File: src/rtl/datapath_pkg.sv
// rtl/datapath_pkg.sv - shared width constant and ALU op encoding for the datapath
package datapath_pkg;

    localparam int DATA_W = 32;

    typedef enum logic [1:0] {
        ALU_ADD = 2'd0,
        ALU_AND = 2'd1,
        ALU_INC = 2'd2
    } alu_op_e;

endpackage

File: src/rtl/datapath_reg32.sv
// rtl/datapath_reg32.sv - 32-bit register with load enable and async active-high clear
import datapath_pkg::*;

module datapath_reg32 (
    input  logic              clk,
    input  logic              rst,
    input  logic              ld,
    input  logic [DATA_W-1:0] d,
    output logic [DATA_W-1:0] q
);

    logic [DATA_W-1:0] data_q;
    logic [DATA_W-1:0] data_d;

    always_comb begin
        data_d = data_q;
        if (ld) begin
            data_d = d;
        end
    end

    always_ff @(posedge clk or posedge rst) begin
        if (rst) begin
            data_q <= '0;
        end else begin
            data_q <= data_d;
        end
    end

    assign q = data_q;

endmodule

File: src/rtl/datapath.sv
// rtl/datapath.sv - single-bus 32-bit CPU datapath: registers, shared bus, minimal ALU
// Optional DATAPATH_BUS_CHECK_EN adds a bus_conflict output and a multi-driver check.
import datapath_pkg::*;

module datapath (
    input  logic              PCout,
    input  logic              Zlowout,
    input  logic              MDRout,
    input  logic              R2out,
    input  logic              R3out,
    input  logic              MARin,
    input  logic              Zin,
    input  logic              PCin,
    input  logic              MDRin,
    input  logic              IRin,
    input  logic              Yin,
    input  logic              IncPC,
    input  logic              Read,
    input  logic              My_AND,
    input  logic              R1in,
    input  logic              R2in,
    input  logic              R3in,
    input  logic              clock,
    input  logic [DATA_W-1:0] Mdatain,
    input  logic              reset,
    output logic [DATA_W-1:0] Bus,
    output logic [DATA_W-1:0] R1,
    output logic [DATA_W-1:0] R2,
    output logic [DATA_W-1:0] R3,
    output logic [DATA_W-1:0] PC,
    output logic [DATA_W-1:0] IR,
    output logic [DATA_W-1:0] MAR,
    output logic [DATA_W-1:0] MDR,
    output logic [DATA_W-1:0] Y,
    output logic [DATA_W-1:0] ZLow,
    output logic [DATA_W-1:0] ZHigh
`ifdef DATAPATH_BUS_CHECK_EN
    ,
    output logic              bus_conflict
`endif
);

    logic [DATA_W-1:0]   mdr_mux;
    logic [2*DATA_W-1:0] alu_result;
    alu_op_e             alu_op;

    // Fixed-priority bus source select; an idle bus reads as zero.
    always_comb begin
        Bus = '0;
        if (PCout) begin
            Bus = PC;
        end else if (Zlowout) begin
            Bus = ZLow;
        end else if (MDRout) begin
            Bus = MDR;
        end else if (R2out) begin
            Bus = R2;
        end else if (R3out) begin
            Bus = R3;
        end
    end

    assign mdr_mux = Read ? Mdatain : Bus;

    always_comb begin
        alu_op = ALU_ADD;
        if (IncPC) begin
            alu_op = ALU_INC;
        end else if (My_AND) begin
            alu_op = ALU_AND;
        end
    end

    // ADD keeps the carry-out in bit 0 of the high word.
    always_comb begin
        alu_result = '0;
        case (alu_op)
            ALU_INC: alu_result = {{DATA_W{1'b0}}, Bus + 32'd1};
            ALU_AND: alu_result = {{DATA_W{1'b0}}, Y & Bus};
            default: alu_result = {{DATA_W{1'b0}}, Y} + {{DATA_W{1'b0}}, Bus};
        endcase
    end

    datapath_reg32 u_pc    (.clk(clock), .rst(reset), .ld(PCin),  .d(Bus),     .q(PC));
    datapath_reg32 u_ir    (.clk(clock), .rst(reset), .ld(IRin),  .d(Bus),     .q(IR));
    datapath_reg32 u_mar   (.clk(clock), .rst(reset), .ld(MARin), .d(Bus),     .q(MAR));
    datapath_reg32 u_mdr   (.clk(clock), .rst(reset), .ld(MDRin), .d(mdr_mux), .q(MDR));
    datapath_reg32 u_y     (.clk(clock), .rst(reset), .ld(Yin),   .d(Bus),     .q(Y));
    datapath_reg32 u_r1    (.clk(clock), .rst(reset), .ld(R1in),  .d(Bus),     .q(R1));
    datapath_reg32 u_r2    (.clk(clock), .rst(reset), .ld(R2in),  .d(Bus),     .q(R2));
    datapath_reg32 u_r3    (.clk(clock), .rst(reset), .ld(R3in),  .d(Bus),     .q(R3));
    datapath_reg32 u_zlow  (.clk(clock), .rst(reset), .ld(Zin),
                            .d(alu_result[DATA_W-1:0]), .q(ZLow));
    datapath_reg32 u_zhigh (.clk(clock), .rst(reset), .ld(Zin),
                            .d(alu_result[2*DATA_W-1:DATA_W]), .q(ZHigh));

`ifdef DATAPATH_BUS_CHECK_EN
    logic [4:0] bus_srcs;

    assign bus_srcs     = {PCout, Zlowout, MDRout, R2out, R3out};
    assign bus_conflict = |(bus_srcs & (bus_srcs - 5'd1));

    bus_single_driver: assert property (@(posedge clock) !bus_conflict)
        else $error("datapath: more than one bus source selected");
`endif

endmodule

File: config.mk
export PLATFORM = ihp-sg13g2
export DESIGN_NAME = datapath
export DESIGN_NICKNAME = d
export VERILOG_FILES = /design/src/rtl/datapath_pkg.sv /design/src/rtl/datapath_reg32.sv /design/src/rtl/datapath.sv
export SDC_FILE = /design/constraint.sdc
export NUM_CORES = 1
export LEC_CHECK = 0
export BUFFER_PORTS_ARGS = -buffer_cell sg13g2_buf_4
export CORE_MARGIN = 22
export CORE_UTILIZATION = 41
export DETAILED_ROUTE_END_ITERATION = 6
export SETUP_SLACK_MARGIN = 0.5
export SYNTH_ARGS = -nofsm -noshare
export SYNTH_HDL_FRONTEND = slang
export SYNTH_SLANG_ARGS = --single-unit
File: constraint.sdc
create_clock -name clock -period 6.74 [get_ports clock]
set_input_delay 0.337 -clock clock [delete_from_list [all_inputs] [get_ports clock]]
set_output_delay 0.337 -clock clock [all_outputs]
set_load 0.01 [all_outputs]
==> impl_metrics.json, run 1 <==
{
  "viasPerCell": 6.50,
  "rows": 70,
  "clockBufferDepth": 3,
  "hold-path-endpoint": "u_zlow.q[0]$_DFFE_PP0P_",
  "fin_hold_ws_ns": 0.184,
  "antenna_found_initial": 0,
  "avgSynthCellArea_sq_um": 16.7,
  "grt_max_degree": 9,
  "hold_start": "Zin",
  "cts_tree": "done",
  "num_antenna_cells": 0,
  "dieArea_sq_um": 97900,
  "taps": 0,
  "cts_root_buf": "buf_8",
  "drive_gt1_share_pct": 20.3,
  "drv_fanout": 0,
  "start_util_pct": 41.7,
  "ys_seq_area_share_pct": 47.8,
  "drt_first_pass_iters": 5,
  "whs_path_depth": 2,
  "clk_transition_reported_paths_ns": 0.03,
  "drt-metal2-wl_mm": 40.5,
  "htreeDepth": 3,
  "ir_worst_vdd_v": 0.00268,
  "synthMuxAreaShare_pct": 12.2,
  "synth_compound_area_share_pct": 13.7,
  "grt_pass1_wl_mm": 120,
  "max_freq_ghz": 0.249,
  "yosysWarnings": 1,
  "vias": 14300,
  "drt_iter0_markers": 844,
  "r2r-start": "u_mdr.q[1]$_DFFE_PP0P_",
  "area_growth_pct": 23.8,
  "ys_types": 38,
  "maxCapViolations": 0,
  "critPathKind": "input port to register",
  "status": "completed",
  "fin_setup_tns_ns": 0,
  "timing.rr.end": "u_zlow.q[30]$_DFFE_PP0P_",
  "grt_pass1_vias": 14500,
  "power.leakage_uw": 2.43,
  "p_per_area_nw_per_um2": 169,
  "slew_violations": 0,
  "wire_per_inst_um": 37.5,
  "cts_buffers": 46,
  "placed_cells": 2148,
  "pin_count": 403,
  "layout.cells.non_filler": 2199,
  "placed_cell_area_sq_um": 34600,
  "numPortBuffers": 371,
  "synth-simple-area-share_pct": 15.6,
  "grt-ovfl-total": 0,
  "synthFlopType": "dfrbpq_1",
  "synth_comb_area_leader": "simple AND/OR/NAND/NOR gates",
  "nets": 2247,
  "drc": 0,
  "dp_hpwl_mm": 66.7,
  "relSlewSlack_pct": 78.6,
  "period_needed_ns": 4.01,
  "cts_hold_buf": 0,
  "cts_resized": 0,
  "crit_arrival_ns": 4.21,
  "finClkSkew_ns": 0.0132,
  "core-area_sq_um": 71100,
  "gp_congestion": 0.584,
  "syn_inst": 1778,
  "period_share_pct": 59.5,
  "final_cell_area_sq_um": 36700,
  "ant_nets": 0,
  "fp.dieW_um": 313,
  "wirelength_mm": 82.5,
  "crit_required_ns": 6.94,
  "cts_setup_buffers": 0,
  "rsz0062_at_grt": "no",
  "dieHeight_um": 313,
  "metal4WireLength_mm": 2.71,
  "dr_wl_metal3_mm": 39.2,
  "clock-sinks": 289,
  "grtUsageTotal_pct": 10.8,
  "synth-seq-cells": 289,
  "hold_class": "input port to register",
  "worstRegToRegCells": 18,
  "syn_area_sq_um": 29600,
  "synth_xor_area_share_pct": 2.01,
  "hold_violations": 0,
  "crit_fanout": 8,
  "startpoint_type": "input port",
  "r2r_setup_slack_ns": 3.04,
  "tightest_slew_ns": 0.536,
  "clk_latency_ns": 0.33,
  "end_kind": "register",
  "final-setup-viol-count": 0
}
-- worst max-delay path, stage by stage --
cell	delay, ns
buf_4	0.08
buf_1	0.19
buf_1	0.20
buf_1	0.20
buf_1	0.21
a21oi_1	0.12
nor2_1	0.28
inv_2	0.11
a22oi_1	0.12
a221oi_1	0.13
or3_1	0.18
a21oi_2	0.12
nor4_2	0.12
nor4_1	0.24
or4_1	0.16
nand4_1	0.22
a21o_1	0.20
a221oi_1	0.27
nor3_2	0.11
nor3_2	0.16
mux2_1	0.20
nor4_1	0.15
o21ai_1	0.10
-- synth_stat cells, types with 2 or more instances --
library cell | instances | area share, %
nand2_1 | 138 | 3.4
nor2b_1 | 40 | 1.2
a221oi_1 | 46 | 2.3
a22oi_1 | 17 | 0.62
nand3b_1 | 17 | 0.73
buf_2 | 24 | 0.73
nor4_1 | 18 | 0.66
a21oi_1 | 169 | 5.2
nor4_2 | 5 | 0.37
a21oi_2 | 4 | 0.20
xor2_1 | 8 | 0.39
nor2_1 | 145 | 3.6
buf_8 | 10 | 0.80
or4_1 | 2 | 0.098
nor3_1 | 32 | 0.98
or2_1 | 19 | 0.58
nor2_2 | 5 | 0.18
nand3_1 | 28 | 0.86
and3_1 | 9 | 0.39
buf_4 | 12 | 0.59
nand4_1 | 7 | 0.26
inv_2 | 3 | 0.073
nand2b_1 | 15 | 0.46
xnor2_1 | 33 | 1.6
or3_1 | 13 | 0.56
buf_1 | 196 | 4.8
mux2_1 | 200 | 12
buf_16 | 3 | 0.46
nor3_2 | 7 | 0.39
and2_1 | 24 | 0.73
and4_1 | 3 | 0.15
a21o_1 | 22 | 0.94
dfrbpq_1 | 289 | 48
inv_1 | 63 | 1.2
o21ai_1 | 149 | 4.6
-- final cells by class --
class	count	area (sq um)
fillers	3950	34400
flip-flops and latches	289	14200
multi-input cells	1176	12900
repair buffers	585	6940
clock buffers	50	2070
inverters	67	376
tie cells	31	225
clock inverters	1	5.44
-- cell usage in the layout (no fill, tap or decap), drive strengths merged, types with 31 or more instances in the layout --
master	Yosys	final
nand2	139	139
buf	245	635
tielo	1	31
mux2	200	200
a21oi	173	173
nor2	150	150
inv	67	68
o21ai	149	149
dfrbpq	289	289
nor2b	40	40
a221oi	46	46
xnor2	33	33
nor3	39	39
-- per-stage QoR --
stage	utilization [%]	setup slack, ns	total power [uW]
2_1_floorplan	-	1.32	3940
3_3_place_gp	48.7	2.61	4700
3_5_place_dp	48.7	2.44	4730
4_1_cts	51.6	2.81	6240
5_1_grt	51.6	2.38	6470
6_report	51.6	2.73	6220
-- worst max path at each step --
stage                       start                  endpoint  cells after the start
after floorplan             reset     u_ir.q[0]$_DFFE_PP0P_                      1
after global placement    Zlowout  u_zlow.q[30]$_DFFE_PP0P_                     24
after detailed placement  Zlowout  u_zlow.q[30]$_DFFE_PP0P_                     22
after CTS                 Zlowout  u_zlow.q[30]$_DFFE_PP0P_                     22
after global routing      Zlowout  u_zlow.q[30]$_DFFE_PP0P_                     22
final                       PCout  u_zlow.q[30]$_DFFE_PP0P_                     23
-- power by group --
group	internal (uW)	switching, uW
Sequential	2810	229
Combinational	833	838
Clock	979	524
Total	4620	1590
-- layer usage --
| metal | track usage, % | part of all wire, % | vias to the layer above |
|---|---|---|---|
| Metal1 | - | - | 7080 |
| Metal4 | 0.266 | 3.3 | 6 |
| Metal2 | 25.2 | 49 | 6823 |
| Metal5 | 0 | 0.038 | - |
| Metal3 | 18.3 | 48 | 387 |
-- cell families after synthesis --
| family | Yosys count |
|---|---|
| other cells | 1 |
| simple gates | 528 |
| buf+inv | 312 |
| flops | 289 |
| xor+xnor | 41 |
| compound gates | 407 |
| mux | 200 |
-- registers in the layout, indices dropped and copies added (netlist names) --
signal     count
u_ir.q        32
u_mar.q       32
u_mdr.q       32
u_pc.q        32
u_r1.q        32
u_r2.q        32
u_r3.q        32
u_y.q         32
u_zlow.q      32
u_zhigh.q      1
Power figures use the tool's default switching activity.
==> run 2: changes to the inputs <==
==> constraint.sdc (replaced) <==
create_clock -name clock -period 3.8 [get_ports clock]
set_input_delay 0.19 -clock clock [delete_from_list [all_inputs] [get_ports clock]]
set_output_delay 0.19 -clock clock [all_outputs]
set_load 0.01 [all_outputs]
==> run 2 against run 1 <==
Effect of this change:
- core utilization up 1.1 points
- sequential share of layout area down 0.77 points
- non-clock buffer count up 80
- critical path type is now register to register
==> impl_metrics.json, run 2 (synthesis results as in run 1) <==
{
  "status": "completed",
  "crit_start": "u_mdr.q[1]$_DFFE_PP0P_",
  "dieHeight_um": 313,
  "clk_transition_reported_paths_ns": 0.03,
  "pin_count": 403,
  "drive_gt1_share_pct": 21.8,
  "critPathKind": "register to register",
  "drc": 0,
  "grt_max_degree": 9,
  "final-setup-viol-count": 0,
  "metal3_usage_pct": 18.4,
  "r2r_setup_slack_ns": 0.58,
  "switching_share_pct": 25.8,
  "drt_iter0_markers": 918,
  "metal4WireLength_mm": 2.30,
  "grtUsageTotal_pct": 10.7,
  "fin_hold_ws_ns": 0.0363,
  "worstRegToRegCells": 21,
  "setup.worst_path.end": "u_zlow.q[30]$_DFFE_PP0P_",
  "dp_hpwl_mm": 67.3,
  "metal4_usage_pct": 0.0871,
  "maxCapViolations": 0,
  "period_share_pct": 84.7,
  "grt_pass1_vias": 14500,
  "p_int_uw": 8270,
  "drv_fanout": 0,
  "slew_violations": 0,
  "top_usage_layer": "Metal2",
  "htreeDepth": 3,
  "grt_use_metal2_pct": 25.0,
  "end_kind": "register",
  "r2r-start": "u_mdr.q[1]$_DFFE_PP0P_",
  "power_frac_clock_pct": 24.0,
  "ant_nets": 0,
  "drt_first_pass_iters": 5,
  "dieArea_sq_um": 97900,
  "comb_power_share_pct": 27.5,
  "gp_congestion": 0.583,
  "final_cell_area_sq_um": 37500,
  "area_growth_pct": 26.4,
  "fin_setup_tns_ns": 0,
  "grt_pass1_wl_mm": 118,
  "max_freq_ghz": 0.311,
  "finClkSkew_ns": 0.0134,
  "final_common_cell": "buf_4",
  "final_cell_mix": "buf_4 (374), dfrbpq_1 (283), buf_1 (271)",
  "worstPathCellList": "nor2_2 > a221oi_1 > a221oi_1 > a21o_2 > a22oi_1 > a21o_2 > a21oi_2 > buf_1 > nor4_2 > buf_2 > buf_1 > nor3_2 > a21o_1 > nand4_1 > a21o_1 > a221oi_1 > nor3_2 > nor3_2 > mux2_1 > nor4_2 > o21ai_1",
  "slowest_delay_ns": 0.21,
  "hold_violations": 0,
  "p_seq_share_pct": 48.5,
  "relSlewSlack_pct": 81.3,
  "crit_required_ns": 3.99,
  "vias": 14500,
  "crit_fanout": 5,
  "core-area_sq_um": 71100,
  "power.leakage_uw": 2.39,
  "timing.rr.end": "u_zlow.q[30]$_DFFE_PP0P_",
  "cts_buffers": 46,
  "antenna_found_initial": 0,
  "numPortBuffers": 371,
  "drt-metal2-wl_mm": 41.2,
  "rows": 70,
  "hold_class": "input port to register",
  "tightest_slew_ns": 0.469,
  "grt-ovfl-total": 0,
  "p_per_area_nw_per_um2": 297,
  "switching_power_uw": 2870,
  "placed_cell_area_sq_um": 34800,
  "fp.dieW_um": 313,
  "clk_latency_ns": 0.32,
  "wire_per_inst_um": 36.6,
  "viasPerCell": 6.37,
  "fin_util_pct": 52.7,
  "clock-sinks": 289,
  "rsz0062_at_grt": "yes",
  "period_needed_ns": 3.22,
  "nets": 2327,
  "cts_root_buf": "buf_8",
  "crit_arrival_ns": 3.41,
  "start_util_pct": 41.7,
  "wirelength_mm": 83.4,
  "taps": 0,
  "ir_worst_vdd_v": 0.00479,
  "finalPower_uw": 11100,
  "dr_wl_metal3_mm": 39.8,
  "cts_tree": "done",
  "num_antenna_cells": 0,
  "startpoint_type": "register",
  "cpMaxStageDelayCell": "dfrbpq_1",
  "clockBufferDepth": 3
}
## run 2: cell count changes in the layout (fill, tap and decap cells not counted), sizes merged
cell	previous run	this run
buf	635	715
## run 2: metrics by stage
stage          worst slack, ns  cells
3_3_place_gp            0.0670   2169
6_report                 0.580   2279
5_1_grt                  0.415   2279
4_1_cts                  0.523   2224
3_5_place_dp            0.0916   2169
2_1_floorplan            0.785   1808
## run 2: power groups by stage
stage	logic (uW)	clock network [uW]	registers [uW]
floorplan	1520	0	5410
CTS	3000	2690	5400
detailed placement	2980	0	5420
finish	3070	2670	5400
global route	3320	2790	5470
global placement	2940	0	5410
## run 2: final cells by class
type | count | area [sq um]
clock inverter | 1 | 5.44
sequential | 289 | 14200
timing repair buffer | 665 | 7610
tie | 31 | 225
clock buffer | 50 | 2070
inverter | 67 | 379
multi-input combinational | 1176 | 13000
fill | 3922 | 33700
## run 2: how the worst min path moves through the flow
stage / slack, ns / to / cells past startpoint / startpoint
finish: 0.04 / u_y.q[29]$_DFFE_PP0P_ / 2 / Yin
detailed placement: 0.29 / u_mar.q[0]$_DFFE_PP0P_ / 2 / u_mar.q[0]$_DFFE_PP0P_
global route: 0.007 / u_y.q[29]$_DFFE_PP0P_ / 2 / Yin
floorplan: 0.30 / u_ir.q[0]$_DFFE_PP0P_ / 2 / u_ir.q[0]$_DFFE_PP0P_
global placement: 0.29 / u_ir.q[8]$_DFFE_PP0P_ / 2 / u_ir.q[8]$_DFFE_PP0P_
CTS: 0.007 / u_y.q[29]$_DFFE_PP0P_ / 2 / Yin
## run 2: metal layers
layer,vias up,share of wire (%)
Metal3,354,48
Metal4,4,2.8
Metal1,7257,-
Metal2,6894,49
Metal5,-,0.040
## run 2: worst max-delay path, delay by kind of cell, from the launching register on
kind | cells | cell delay (ns)
muxes | 1 | 0.20
AOI/OAI and AO/OA | 10 | 1.51
and+or+nand+nor | 7 | 0.91
DFF | 1 | 0.21
buffers and inverters | 3 | 0.30
## run 2: repair_timing
action,in CTS,in global routing
setup buffers,4,55
gates resized for setup,1,33
endpoints found under the setup margin,5,9
pin swaps,5,42
hold buffers,0,0
gates cloned,0,0
